--- config.mk ---
export PLATFORM = ihp-sg13g2
export DESIGN_NAME = dram_uart_tx_flat
export DESIGN_NICKNAME = d
export VERILOG_FILES = /design/src/rtl/dram_uart_tx_if.sv /design/src/rtl/dram_uart_tx.sv /design/src/flat_wrapper.sv
export SDC_FILE = /design/constraint.sdc
export NUM_CORES = 1
export LEC_CHECK = 0
export BUFFER_PORTS_ARGS = -buffer_cell sg13g2_buf_4
export CORE_ASPECT_RATIO = 1.4
export CORE_MARGIN = 30
export CORE_UTILIZATION = 40
export CTS_BUF_LIST = sg13g2_buf_16
export DETAILED_ROUTE_END_ITERATION = 10
export HOLD_SLACK_MARGIN = 0.03
export SETUP_SLACK_MARGIN = 0.1
export SYNTH_ARGS = -nofsm -noshare
export SYNTH_HDL_FRONTEND = slang
export SYNTH_SLANG_ARGS = --single-unit
--- constraint.sdc ---
create_clock -name clock -period 2.8 [get_ports clock]
set_input_delay 0.42 -clock clock [delete_from_list [all_inputs] [get_ports clock]]
set_output_delay 0.42 -clock clock [all_outputs]
set_load 0.01 [all_outputs]
--- src/rtl/dram_uart_tx_if.sv ---
// Control and DRAM read-port signals for the DRAM-to-UART block transmitter.
// The slave modport is the transmitter; the master side is the controller plus memory.
interface dram_uart_tx_if #(
    parameter int ADDR_W = 20
);
    logic              start;
    logic [ADDR_W-1:0] base_addr;
    logic [ADDR_W-1:0] num_bytes;
    logic [ADDR_W-1:0] dm_addr;
    logic              dm_rden;
    logic [7:0]        dm_q;
    logic              tx;
    logic              busy;
    logic              done;

    modport master (
        output start, base_addr, num_bytes, dm_q,
        input  dm_addr, dm_rden, tx, busy, done
    );

    modport slave (
        input  start, base_addr, num_bytes, dm_q,
        output dm_addr, dm_rden, tx, busy, done
    );
endinterface

--- src/rtl/dram_uart_tx.sv ---
// Reads num_bytes bytes from DRAM starting at base_addr and sends each one
// as an 8N1 UART frame, LSB first. All outputs are registered.
module dram_uart_tx #(
    parameter int CLKS_PER_BIT = 434,
    parameter int ADDR_W       = 20,
    parameter int READ_LAT     = 2
) (
    input logic           clock,
    input logic           reset,
    dram_uart_tx_if.slave bus
);
    localparam int CNT_W = $clog2(CLKS_PER_BIT);
    localparam int LAT_W = (READ_LAT > 1) ? $clog2(READ_LAT) : 1;
    localparam logic [CNT_W-1:0] BIT_LAST = CNT_W'(CLKS_PER_BIT - 1);
    localparam logic [LAT_W-1:0] LAT_LAST = LAT_W'(READ_LAT - 1);

    typedef enum logic [2:0] {
        S_IDLE, S_FETCH, S_START, S_DATA, S_STOP, S_DONE
    } state_t;

    state_t            state;
    logic [ADDR_W-1:0] addr;
    logic [ADDR_W-1:0] remaining;
    logic [CNT_W-1:0]  bit_cnt;
    logic [LAT_W-1:0]  lat_cnt;
    logic [2:0]        bit_idx;
    logic [7:0]        shreg;

    // NOTE: every register here, outputs included, is state of one clocked
    // process, so all assignments are non-blocking and all get a reset value.
    always_ff @(posedge clock or posedge reset) begin
        if (reset) begin
            state       <= S_IDLE;
            addr        <= '0;
            remaining   <= '0;
            bit_cnt     <= '0;
            lat_cnt     <= '0;
            bit_idx     <= '0;
            shreg       <= '0;
            bus.dm_addr <= '0;
            bus.dm_rden <= 1'b0;
            bus.tx      <= 1'b1;
            bus.busy    <= 1'b0;
            bus.done    <= 1'b0;
        end else begin
            bus.dm_rden <= 1'b0;
            bus.done    <= 1'b0;
            case (state)
                S_IDLE: begin
                    bus.tx   <= 1'b1;
                    bus.busy <= 1'b0;
                    if (bus.start) begin
                        addr      <= bus.base_addr;
                        remaining <= bus.num_bytes;
                        if (bus.num_bytes == '0) begin
                            state    <= S_DONE;
                            bus.done <= 1'b1;
                        end else begin
                            state       <= S_FETCH;
                            bus.busy    <= 1'b1;
                            bus.dm_rden <= 1'b1;
                            bus.dm_addr <= bus.base_addr;
                            lat_cnt     <= '0;
                        end
                    end
                end

                S_FETCH: begin
                    // Read data is valid on the last of the READ_LAT fetch cycles.
                    if (lat_cnt == LAT_LAST) begin
                        shreg   <= bus.dm_q;
                        bus.tx  <= 1'b0;
                        bit_cnt <= '0;
                        state   <= S_START;
                    end else begin
                        lat_cnt <= lat_cnt + LAT_W'(1);
                    end
                end

                S_START: begin
                    if (bit_cnt == BIT_LAST) begin
                        bit_cnt <= '0;
                        bit_idx <= '0;
                        bus.tx  <= shreg[0];
                        state   <= S_DATA;
                    end else begin
                        bit_cnt <= bit_cnt + CNT_W'(1);
                    end
                end

                S_DATA: begin
                    if (bit_cnt == BIT_LAST) begin
                        bit_cnt <= '0;
                        if (bit_idx == 3'd7) begin
                            bus.tx <= 1'b1;
                            state  <= S_STOP;
                        end else begin
                            bit_idx <= bit_idx + 3'd1;
                            bus.tx  <= shreg[1];
                            shreg   <= {1'b0, shreg[7:1]};
                        end
                    end else begin
                        bit_cnt <= bit_cnt + CNT_W'(1);
                    end
                end

                S_STOP: begin
                    if (bit_cnt == BIT_LAST) begin
                        bit_cnt   <= '0;
                        addr      <= addr + ADDR_W'(1);
                        remaining <= remaining - ADDR_W'(1);
                        if (remaining == ADDR_W'(1)) begin
                            state    <= S_DONE;
                            bus.busy <= 1'b0;
                            bus.done <= 1'b1;
                        end else begin
                            state       <= S_FETCH;
                            bus.dm_rden <= 1'b1;
                            bus.dm_addr <= addr + ADDR_W'(1);
                            lat_cnt     <= '0;
                        end
                    end else begin
                        bit_cnt <= bit_cnt + CNT_W'(1);
                    end
                end

                S_DONE: begin
                    bus.busy <= 1'b0;
                    state    <= S_IDLE;
                end

                default: state <= S_IDLE;
            endcase
        end
    end
endmodule

--- src/flat_wrapper.sv ---
// flat-port wrapper written by rule: the top's interface ports become plain ports
module dram_uart_tx_flat 
#(
    parameter int CLKS_PER_BIT = 434,
    parameter int ADDR_W       = 20,
    parameter int READ_LAT     = 2
)
  (clock, reset, bus_start, bus_base_addr, bus_num_bytes, bus_dm_q, bus_dm_addr, bus_dm_rden, bus_tx, bus_busy, bus_done);
  dram_uart_tx_if #(.ADDR_W(ADDR_W)) bus_i ();
  input logic clock;
  input logic reset;
  input wire logic [$bits(bus_i.start)-1:0] bus_start;
  input wire logic [$bits(bus_i.base_addr)-1:0] bus_base_addr;
  input wire logic [$bits(bus_i.num_bytes)-1:0] bus_num_bytes;
  input wire logic [$bits(bus_i.dm_q)-1:0] bus_dm_q;
  output wire logic [$bits(bus_i.dm_addr)-1:0] bus_dm_addr;
  output wire logic [$bits(bus_i.dm_rden)-1:0] bus_dm_rden;
  output wire logic [$bits(bus_i.tx)-1:0] bus_tx;
  output wire logic [$bits(bus_i.busy)-1:0] bus_busy;
  output wire logic [$bits(bus_i.done)-1:0] bus_done;
  assign bus_i.start = bus_start;
  assign bus_i.base_addr = bus_base_addr;
  assign bus_i.num_bytes = bus_num_bytes;
  assign bus_i.dm_q = bus_dm_q;
  assign bus_dm_addr = bus_i.dm_addr;
  assign bus_dm_rden = bus_i.dm_rden;
  assign bus_tx = bus_i.tx;
  assign bus_busy = bus_i.busy;
  assign bus_done = bus_i.done;
  dram_uart_tx #(.CLKS_PER_BIT(CLKS_PER_BIT), .ADDR_W(ADDR_W), .READ_LAT(READ_LAT)) u_core (.clock(clock), .reset(reset), .bus(bus_i));
endmodule
==> summary.txt, run 1 <==
RUN STATUS
---------------------------------------------------------------------------
Status ....................................................... finished with violations
Violated checks .............................................. fanout limit

PLACEMENT
---------------------------------------------------------------------------
Number of I/O port buffers ...................................           74
Sum of net half-perimeters after detailed placement ..........     16700 um
Routability-driven placement congestion ratio ................        0.504
Number of placed instances, taps included ....................          705
DP Area ......................................................   10800 um^2

CLOCKING
---------------------------------------------------------------------------
CTS tree .....................................................         done
Maximum level of the CTS H-tree ..............................            4
Number of setup buffers added after CTS ......................            0
Number of buffers added by the clock tree synthesis step .....           17
Hold Buf Count CTS ...........................................            0
Post-cts gate resize count ...................................            0
Clock insertion delay at the later pin of the skew report ....      0.22 ns
Clock buffer depth ...........................................            2
CTS Sinks ....................................................           88
Root buffer selected by CTS .................................. sg13g2_buf_16
Clock transition at the registers of the reported paths ......      0.03 ns

GLOBAL ROUTING
---------------------------------------------------------------------------
Largest net degree at the start of global routing ............           17
Remaining Overflow, GRT ......................................            0
Via count of the first global-routing pass ...................         4969
Initial antenna violation count ..............................            0
Global Route Usage Sum .......................................       0.0601
Global-route wire length before repair .......................     33000 um

CRITICAL PATH
---------------------------------------------------------------------------
Required @ worst endpoint ....................................      2.89 ns
Launching element type of the critical path ..................         flop
Startpoint of the most critical register-to-register path .... u_core.state[2]
Launch point of the critical path ............................ u_core.state[2]
Crit path max fanout .........................................            8
Arrival time at the worst endpoint ...........................      2.02 ns
Crit Path Category ...........................................   reg -> reg
Endpoint type of the worst setup path ........................         flop

TIMING
---------------------------------------------------------------------------
Part of the cycle the worst path needs .......................        0.691
Final Skew ...................................................   0.00787 ns
Total count of max-transition violations in the final report .            0
Max-fanout violation count ...................................            1
Final Hold Viols .............................................            0
Clock period minus final worst setup slack ...................      1.93 ns
Worst slack on hold paths ....................................     0.306 ns
Transition time at the pin with the least slew margin ........     0.549 ns
Unrepaired setup endpoints after global routing ..............           no
Setup Total Neg Slack ........................................         0 ns
Final setup violation count ..................................            0
Fmax .........................................................    0.517 GHz
Tightest slew margin relative to the limit ...................        0.781

SYNTH
---------------------------------------------------------------------------
Number of synthesized register bits ..........................           88
Sequential area share after synthesis ........................        0.433
Library cells used by synthesis ..............................           36
Number of nets in the synthesized netlist ....................          682
Post-synthesis instance area .................................    9960 um^2
Synthesized instance count ...................................          631
Yosys warning total ..........................................            1
Mean Syn Cell Area ...........................................    15.8 um^2

FLOORPLANNING
---------------------------------------------------------------------------
Core region area .............................................   24600 um^2
Effective utilization at floorplan ...........................        0.405
Number of top-level design ports .............................           75
Count of standard-cell rows ..................................           49
Die width ....................................................       193 um
Die Y ........................................................       247 um
Die area .....................................................   47700 um^2
Taps Inserted ................................................            0

WORST HOLD PATH
---------------------------------------------------------------------------
Worst hold-check path type ...................................   reg -> reg
Source of the worst hold timing path ......................... u_core.addr[19]

CELLS AND AREA
---------------------------------------------------------------------------
Final non-filler cell area ...................................   11700 um^2
Area Growth Syn to Fin .......................................        17.0%
Leading cell types in the layout, fill and taps excluded ..... sg13g2_dfrbpq_1 (88), sg13g2_buf_4 (74), sg13g2_o21ai_1 (72)
Number of inserted filler cells in the final layout ..........         1478
Share of cells above drive strength 1 ........................        0.148
Leading cell type in the layout, fill and taps excluded ...... sg13g2_dfrbpq_1
Antenna cell count ...........................................            0
Number of nets in the layout .................................          775
Post-route insts no fill .....................................          730

ROUTE
---------------------------------------------------------------------------
Total routed wirelength ......................................     21100 um
Routed length per placed instance ............................      28.9 um
Violation count after the first detailed-routing iteration ...          269
DRC errors left ..............................................            0
Final antenna-violating net count ............................            0
Drt pass-1 iters .............................................            4
Vias per cell ................................................         6.75
Total vias in the final route ................................         4929

POWER
---------------------------------------------------------------------------
Worst vdd ir .................................................      3.45 mV
Static power due to leakage ..................................     0.879 uW
Power density over cell area .................................  437 nW/um^2

JOB
---------------------------------------------------------------------------
Number of maximum-capacitance constraint violations ..........            0

cell usage after synthesis (all sizes together):
library cell | number | share of area
nand2b | 21 | 0.019
a22oi | 30 | 0.033
or3 | 2 | 0.0025
xor2 | 4 | 0.0058
or4 | 9 | 0.013
buf | 59 | 0.063
nor2b | 7 | 0.0064
nand4 | 18 | 0.020
and4 | 8 | 0.012
nor3 | 18 | 0.019
and3 | 4 | 0.0051
dfrbpq | 88 | 0.43
and2 | 12 | 0.011
or2 | 4 | 0.0036
a21o | 13 | 0.017
nand2 | 29 | 0.021
nand3 | 30 | 0.027
xnor2 | 14 | 0.020
nor4 | 16 | 0.025
inv | 38 | 0.021
nand3b | 4 | 0.0051
mux2 | 41 | 0.075
a21oi | 48 | 0.044
o21ai | 72 | 0.066
nor2 | 38 | 0.028
a221oi | 4 | 0.0058
worst max-delay path, cell delays in order (launching register included):
cell and delay, ns:
sg13g2_dfrbpq_1 0.22, sg13g2_inv_1 0.11, sg13g2_buf_1 0.18, sg13g2_and3_1 0.22
sg13g2_a21o_1 0.16, sg13g2_buf_1 0.18, sg13g2_buf_1 0.20, sg13g2_buf_1 0.18
sg13g2_buf_1 0.19, sg13g2_o21ai_1 0.09, sg13g2_a22oi_1 0.09
registers in the layout (all words and copies together), names as in the netlist:
name	count
u_core.addr	20
u_core.bit_cnt	9
u_core.bit_idx	3
u_core.bus.busy	1
u_core.bus.dm_addr	20
u_core.bus.dm_rden	1
u_core.bus.done	1
u_core.bus.tx	1
u_core.lat_cnt	1
u_core.remaining	20
u_core.shreg	8
u_core.state	3
cell type report:
type | count | area (um^2) | area share
Multi-Input combinational cell | 446 | 4820 | 0.413
Timing Repair Buffer | 133 | 1510 | 0.129
Inverter | 38 | 212 | 0.0182
Clock inverter | 8 | 43.5 | 0.00373
Clock buffer | 17 | 771 | 0.0661
Sequential cell | 88 | 4310 | 0.370
power breakdown:
part | switching (uW) | internal (uW)
clock network | 408 | 884
registers | 314 | 2380
logic | 528 | 579
total | 1250 | 3840
per-stage QoR:
step / setup WS (ns) / total power [uW] / utilization
after detailed placement: 0.902 / 3810 / 0.440
final: 0.866 / 5090 / 0.474
after CTS: 0.891 / 5120 / 0.474
after global placement: 0.998 / 3780 / 0.440
after global routing: 0.696 / 5330 / 0.474
after floorplan: 0.651 / 3430 / -
cell families after synthesis:
logic type                synth area share
AOI/OAI and AO/OA                    0.164
xor gates and xnor gates            0.0262
buffers and inverters               0.0841
DFF                                  0.433
muxes                               0.0748
and+or+nand+nor                      0.218
final timing paths:
| path | cells past startpoint | slack [ns] | to |
|---|---|---|---|
| max | 10 | 0.87 | u_core.addr[2] |
| min | 2 | 0.31 | u_core.addr[19] |
| max reg2reg | 10 | 0.87 | u_core.addr[2] |
| min reg2reg | 2 | 0.31 | u_core.addr[19] |
| max in group asynchronous | 5 | 1.42 | u_core.remaining[9] |
| min in group asynchronous | 2 | 0.54 | u_core.addr[17] |
layer usage:
metal   vias up  global-route usage  wire (um)
Metal3      132              0.0842       8390
Metal2     2289               0.164      12000
Metal5        -                   0          0
Metal1     2508                   -          -
Metal4        0            0.000367        723
Note: power is estimated with default switching activity, not from simulation.
==> run 2: changes to the inputs <==
==> constraint.sdc (replaced) <==
create_clock -name clock -period 1.65 [get_ports clock]
set_input_delay 0.2475 -clock clock [delete_from_list [all_inputs] [get_ports clock]]
set_output_delay 0.2475 -clock clock [all_outputs]
set_load 0.01 [all_outputs]
==> run 2 against run 1 <==
The run still ends with fanout limit unresolved. Register-to-register slack lost 0.64 ns. Sequential power up 70%. Sequential share of layout area fell by 0.76 points. Worst hold slack worse by 0.067 ns. Global-route usage is 0.13 points lower. Routed wire length decreased by 2.6%. Die area unchanged. Non-clock buffer count is 29 higher. Setup slack worse by 0.64 ns. Critical path depth down 2. Critical endpoint is now u_core.bus.dm_addr[16]. Highest routed layer is now Metal5.
==> summary.txt, run 2 (synthesis results as in run 1) <==
TIMING
---------------------------------------------------------------------------
Final setup violation count ..................................            0
Final Hold Viols .............................................            0
Unrepaired setup endpoints after global routing ..............           no
Total count of max-transition violations in the final report .            0
Part of the cycle the worst path needs .......................        0.864
Final Skew ...................................................    0.0173 ns
Transition time at the pin with the least slew margin ........     0.383 ns
Max-fanout violation count ...................................            1
Fmax .........................................................    0.702 GHz
Setup Total Neg Slack ........................................         0 ns
Worst-case setup margin in the final layout ..................     0.225 ns
Tightest slew margin relative to the limit ...................        0.847
Clock period minus final worst setup slack ...................      1.43 ns

CELLS AND AREA
---------------------------------------------------------------------------
Area Growth Syn to Fin .......................................        19.5%
Leading cell type in the layout, fill and taps excluded ...... sg13g2_dfrbpq_1
Number of nets in the layout .................................          804
Largest registers in the final layout ........................ u_core.addr (20), u_core.bus.dm_addr (20), u_core.remaining (20)
Number of inserted filler cells in the final layout ..........         1421
Leading cell types in the layout, fill and taps excluded ..... sg13g2_dfrbpq_1 (88), sg13g2_buf_4 (76), sg13g2_buf_1 (75)
Share of cells above drive strength 1 ........................        0.158
Antenna cell count ...........................................            0

FLOORPLANNING
---------------------------------------------------------------------------
Effective utilization at floorplan ...........................        0.405
Count of standard-cell rows ..................................           49
Number of top-level design ports .............................           75
Taps Inserted ................................................            0
Die area .....................................................   47700 um^2
Core region area .............................................   24600 um^2
Die Y ........................................................       247 um
Die width ....................................................       193 um

GLOBAL ROUTING
---------------------------------------------------------------------------
Global-route wire length before repair .......................     32600 um
Remaining Overflow, GRT ......................................            0
Via count of the first global-routing pass ...................         4998
Largest net degree at the start of global routing ............           17
Initial antenna violation count ..............................            0
Global Route Usage Sum .......................................       0.0588

ROUTE
---------------------------------------------------------------------------
Drt pass-1 iters .............................................            4
Total vias in the final route ................................         4962
Routed length per placed instance ............................      27.0 um
Total routed wirelength ......................................     20500 um
Violation count after the first detailed-routing iteration ...          268
DRC errors left ..............................................            0
Vias per cell ................................................         6.54
Final antenna-violating net count ............................            0

JOB
---------------------------------------------------------------------------
Number of maximum-capacitance constraint violations ..........            0

POWER
---------------------------------------------------------------------------
Worst vdd ir .................................................      5.76 mV
Static power due to leakage ..................................     0.874 uW
Power density over cell area .................................  727 nW/um^2

WORST HOLD PATH
---------------------------------------------------------------------------
Cell depth of the worst hold path ............................            3
Capture endpoint of the worst hold path ...................... u_core.bus.done
Worst hold-check path type ...................................    in -> reg
Source of the worst hold timing path .........................    bus_start

CRITICAL PATH
---------------------------------------------------------------------------
Capture instance of the worst register-to-register path ...... u_core.bus.dm_addr[16]
Logic depth of the worst register-to-register path ...........            8
Required @ worst endpoint ....................................      1.75 ns
Startpoint of the most critical register-to-register path .... u_core.remaining[13]
Crit path max fanout .........................................            8
Launching element type of the critical path ..................         flop
Slack of the worst reg-to-reg path ...........................      0.22 ns
Endpoint type of the worst setup path ........................         flop
Crit Path Category ...........................................   reg -> reg
Arrival time at the worst endpoint ...........................      1.52 ns

PLACEMENT
---------------------------------------------------------------------------
Worst setup slack after placement ............................     0.121 ns
Routability-driven placement congestion ratio ................        0.508
Sum of net half-perimeters after detailed placement ..........     16500 um
Number of I/O port buffers ...................................           74

CLOCKING
---------------------------------------------------------------------------
Maximum level of the CTS H-tree ..............................            4
CTS Sinks ....................................................           88
Number of buffers added by the clock tree synthesis step .....           17
Clock transition at the registers of the reported paths ......      0.02 ns
Clock buffer depth ...........................................            2
Hold Buf Count CTS ...........................................            0
Root buffer selected by CTS .................................. sg13g2_buf_16
CTS tree .....................................................         done
Clock insertion delay at the later pin of the skew report ....      0.22 ns

RUN STATUS
---------------------------------------------------------------------------
Violated checks .............................................. fanout limit
Status ....................................................... finished with violations

run 2: how the worst max path moves through the flow:
stage,start,end,depth (start not counted)
after floorplan,u_core.state[1],u_core.bus.dm_addr[10],10
after global placement,u_core.addr[0],u_core.bus.dm_addr[15],6
after detailed placement,u_core.addr[0],u_core.bus.dm_addr[15],6
after CTS,u_core.addr[0],u_core.bus.dm_addr[15],6
after global routing,u_core.state[2],u_core.bus.dm_addr[13],9
final,u_core.remaining[13],u_core.bus.dm_addr[16],8
run 2: where the power goes:
group	internal [uW]	switching, uW
sequential	4040	523
clock	1500	679
combinational	1020	904
run 2: worst max-delay path, stage by stage, from the launching register on:
cell	delay (ns)
sg13g2_dfrbpq_1	0.22
sg13g2_nor4_2	0.19
sg13g2_nand3_1	0.11
sg13g2_buf_2	0.12
sg13g2_or4_1	0.20
sg13g2_nand3_1	0.09
sg13g2_inv_4	0.08
sg13g2_buf_1	0.14
sg13g2_mux2_1	0.16
run 2: repair_timing:
action | 4_1_cts | 5_1_grt
setup buffers | 0 | 6
gates resized for setup | 0 | 2
endpoints found under the setup margin | 0 | 26
run 2: layer usage:
metal / up-vias / part of all wire / wire, um / track usage
Metal1: 2575 / - / - / -
Metal2: 2276 / 0.55 / 11300 / 0.153
Metal3: 109 / 0.42 / 8580 / 0.0886
Metal4: 2 / 0.029 / 602 / 0
Metal5: - / 0.00034 / 7 / 0
run 2: cell type report:
cell class | count | area, um^2 | share of cell area
multi-input cells | 446 | 4820 | 0.405
inverters | 38 | 214 | 0.0180
flip-flops and latches | 88 | 4310 | 0.362
repair buffers | 162 | 1750 | 0.147
clock buffers | 17 | 771 | 0.0648
clock inverters | 8 | 43.5 | 0.00366
run 2: metrics by stage:
stage	instance area, um^2	hold WS, ns	std cells	utilization	power (uW)
3_5_place_dp	11000	0.300	728	0.448	6500
5_1_grt	11900	0.200	759	0.483	9100
4_1_cts	11900	0.225	753	0.481	8720
6_report	11900	0.239	759	0.483	8660
3_3_place_gp	11000	0.294	728	0.448	6440
2_1_floorplan	9970	0.277	631	-	5810
==> run 3: changes to the inputs <==
--- a/config.mk
+++ b/config.mk
@@ -5,6 +5,7 @@
 export SDC_FILE = /design/constraint.sdc
 export NUM_CORES = 1
 export LEC_CHECK = 0
+export ABC_AREA = 1
 export BUFFER_PORTS_ARGS = -buffer_cell sg13g2_buf_4
 export CORE_ASPECT_RATIO = 1.4
 export CORE_MARGIN = 30
==> run 3 against run 2 <==
The flow finishes with violations (fanout limit, setup timing). Worst hold slack worse by 0.026 ns. Setup slack worse by 0.47 ns. Die area down 11%. Cell count up 15%. Fmax down 25%. Global-route usage up 0.59 points. Largest power group unchanged. Highest routed layer is now Metal4.
==> summary.txt, run 3 <==
RUN STATUS
------------------------------------------------------------------------------
Status .......................................................... finished with violations
Violated checks ................................................. fanout limit, setup timing

CELLS AND AREA
------------------------------------------------------------------------------
Number of nets in the layout ....................................          911
Share of cells above drive strength 1 ...........................        0.271
Area Growth Syn to Fin ..........................................        46.1%
Antenna cell count ..............................................            0
Largest registers in the final layout ........................... u_core.addr (20), u_core.bus.dm_addr (20), u_core.remaining (20)
Post-route insts no fill ........................................          872
Leading cell type in the layout, fill and taps excluded ......... sg13g2_buf_1
Number of inserted filler cells in the final layout .............         1079
Leading cell types in the layout, fill and taps excluded ........ sg13g2_buf_1 (143), sg13g2_inv_1 (91), sg13g2_dfrbpq_1 (84)

ROUTE
------------------------------------------------------------------------------
Drt pass-1 iters ................................................            4
Total vias in the final route ...................................         5210
Total routed wirelength .........................................     21800 um
Violation count after the first detailed-routing iteration ......          272
DRC errors left .................................................            0
Final antenna-violating net count ...............................            0
Vias per cell ...................................................         5.97
Routed length per placed instance ...............................      25.0 um

FLOORPLANNING
------------------------------------------------------------------------------
Core region area ................................................   20800 um^2
Die area ........................................................   42500 um^2
Die width .......................................................       183 um
Number of top-level design ports ................................           75
Effective utilization at floorplan ..............................        0.406
Count of standard-cell rows .....................................           45
Taps Inserted ...................................................            0
Die Y ...........................................................       232 um

CRITICAL PATH
------------------------------------------------------------------------------
Crit path max fanout ............................................            3
Number of logic stages on the critical path including buffering .           23
Arrival time at the worst endpoint ..............................      1.98 ns
Launching element type of the critical path .....................         flop
Crit-path slowest cell .......................................... sg13g2_dfrbpq_2
Largest incremental delay on the critical path ..................      0.19 ns
Most numerous cell on the critical path ......................... sg13g2_buf_1
Logic depth of the worst register-to-register path ..............           23
Crit Path Category ..............................................   reg -> reg
Required @ worst endpoint .......................................      1.74 ns
Termination of the worst setup path ............................. u_core.addr[3]
Endpoint type of the worst setup path ...........................         flop
Startpoint of the most critical register-to-register path ....... u_core.addr[1]
CP bufs+invs ....................................................           16
Family with the most delay on the worst path .................... buffers and inverters
Launch point of the critical path ............................... u_core.addr[1]
Slack of the worst reg-to-reg path ..............................     -0.25 ns
Capture instance of the worst register-to-register path ......... u_core.addr[3]
Cells traversed along the worst timing path ..................... nand2_2, buf_1, buf_1, buf_1, buf_1, buf_1, buf_1, buf_1, buf_1, buf_1, buf_1, buf_1, buf_1, buf_2, buf_8, buf_8, nor2_2, inv_2, nand2_2, nand3_1, o21ai_1, nor2_1, a21oi_1

GLOBAL ROUTING
------------------------------------------------------------------------------
Initial antenna violation count .................................            0
Remaining Overflow, GRT .........................................            0
Global Route Usage Sum ..........................................       0.0648
Largest net degree at the start of global routing ...............           17
Via count of the first global-routing pass ......................         4863
Global-route wire length before repair ..........................     31800 um

SYNTH
------------------------------------------------------------------------------
Number of nets in the synthesized netlist .......................          634
Share of the synthesized area in the top cell type ..............        0.509
Sequential area share after synthesis ...........................        0.509
Library cells used by synthesis .................................           29
Number of synthesized register bits .............................           88
Top-count cell post-synth ....................................... sg13g2_dfrbpq_1
Synth area leaders .............................................. sg13g2_dfrbpq_1 (51%), sg13g2_o21ai_1 (7.8%), sg13g2_a21oi_1 (6.9%), sg13g2_nor2_1 (6.3%), sg13g2_inv_1 (5.5%)
Mean Syn Cell Area ..............................................    14.5 um^2
Most instantiated flip-flop cell in the synthesis netlist ....... sg13g2_dfrbpq_1
Post-synthesis instance area ....................................    8460 um^2
Synthesized instance count ......................................          583
Largest area contributor in the netlist ......................... sg13g2_dfrbpq_1
Synth cell count leaders ........................................ sg13g2_dfrbpq_1 (88), sg13g2_inv_1 (85), sg13g2_nor2_1 (74)
Yosys warning total .............................................            1

CLOCKING
------------------------------------------------------------------------------
Number of buffers added by the clock tree synthesis step ........           17
Clock buffer depth ..............................................            2
CTS tree ........................................................         done
Clock insertion delay at the later pin of the skew report .......      0.22 ns
CTS Sinks .......................................................           88
Maximum level of the CTS H-tree .................................            4
Clock transition at the registers of the reported paths .........      0.03 ns
Root buffer selected by CTS ..................................... sg13g2_buf_16
Hold Buf Count CTS ..............................................            0

TIMING
------------------------------------------------------------------------------
Part of the cycle the worst path needs ..........................         1.15
Final Hold Viols ................................................            0
Tightest slew margin relative to the limit ......................        0.899
Clock period minus final worst setup slack ......................      1.90 ns
Unrepaired setup endpoints after global routing .................          yes
Worst-case setup margin in the final layout .....................    -0.246 ns
Final Skew ......................................................   0.00799 ns
Max-fanout violation count ......................................            1
Transition time at the pin with the least slew margin ...........     0.254 ns
Final setup violation count .....................................           41
Total count of max-transition violations in the final report ....            0
Fmax ............................................................    0.527 GHz

PLACEMENT
------------------------------------------------------------------------------
Routability-driven placement congestion ratio ...................        0.535
Number of I/O port buffers ......................................           74
Sum of net half-perimeters after detailed placement .............     14400 um
Number of placed instances, taps included .......................          712

POWER
------------------------------------------------------------------------------
Static power due to leakage .....................................     0.629 uW
Power density over cell area ....................................  862 nW/um^2
Total power .....................................................     10700 uW
Worst vdd ir ....................................................      32.5 mV

JOB
------------------------------------------------------------------------------
Number of maximum-capacitance constraint violations .............            0

WORST HOLD PATH
------------------------------------------------------------------------------
Worst hold-check path type ......................................    in -> reg

## run 3: power by group
part	switching [uW]	internal, uW
Sequential	390	4240
Clock	697	1510
Combinational	2020	1800
Total	3100	7550
## run 3: area by class of cell
cell class,count,area [um^2],area share
repair buffers,279,2960,0.239
clock inverters,14,76.2,0.00616
multi-input cells,387,3740,0.302
inverters,87,503,0.0407
clock buffers,17,771,0.0624
flip-flops and latches,88,4320,0.349
## run 3: worst min-delay path, delay by kind of cell
kind	cells	cell delay, ns
simple gates	1	0.05
compound gates	1	0.04
buf+inv	1	0.06
## run 3: worst min path at each step
| stage | from | endpoint | slack, ns | cells past startpoint |
|---|---|---|---|---|
| after floorplan | u_core.remaining[14] | u_core.remaining[14] | 0.27 | 2 |
| after global placement | u_core.bus.dm_addr[9] | u_core.bus.dm_addr[9] | 0.28 | 2 |
| after detailed placement | u_core.bus.dm_addr[9] | u_core.bus.dm_addr[9] | 0.29 | 2 |
| after CTS | bus_dm_q[7] | u_core.shreg[7] | 0.19 | 3 |
| after global routing | bus_dm_q[7] | u_core.shreg[7] | 0.20 | 3 |
| final | bus_dm_q[7] | u_core.shreg[7] | 0.21 | 3 |
## run 3: repair_timing
item,4_1_cts,5_1_grt
resized for setup,29,86
pin swaps,25,32
setup buffers,106,23
endpoints found under the setup margin,14,74
## run 3: through the flow
| stage | hold WS, ns | setup WS, ns | TNS [ns] | cell area (um^2) | utilization |
|---|---|---|---|---|---|
| final | 0.213 | -0.246 | -4.12 | 12400 | 0.594 |
| after detailed placement | 0.287 | -0.130 | -0.547 | 9980 | 0.479 |
| after global placement | 0.282 | -0.0235 | -0.0549 | 9980 | 0.479 |
| after floorplan | 0.270 | -0.0776 | -0.407 | 8500 | - |
| after global routing | 0.196 | -0.369 | -9.16 | 12400 | 0.594 |
| after CTS | 0.193 | -0.0768 | -0.287 | 11700 | 0.562 |
## run 3: cells by family (layout without fill, tap and decap cells)
| kind of cell | count (synthesis) | in the layout | share of synthesized area |
|---|---|---|---|
| buffers and inverters | 108 | 397 | 0.0823 |
| xor gates and xnor gates | 2 | 2 | 0.00343 |
| DFF | 88 | 88 | 0.509 |
| AOI/OAI and AO/OA | 146 | 146 | 0.159 |
| and+or+nand+nor | 232 | 232 | 0.230 |
| muxes | 7 | 7 | 0.0150 |
## run 3: layer usage
metal / global-route usage / up-vias / wire length (um)
Metal3: 0.0924 / 269 / 8360
Metal2: 0.171 / 2369 / 11800
Metal5: 0 / - / 0
Metal4: 0.00424 / 0 / 1650
Metal1: - / 2572 / -
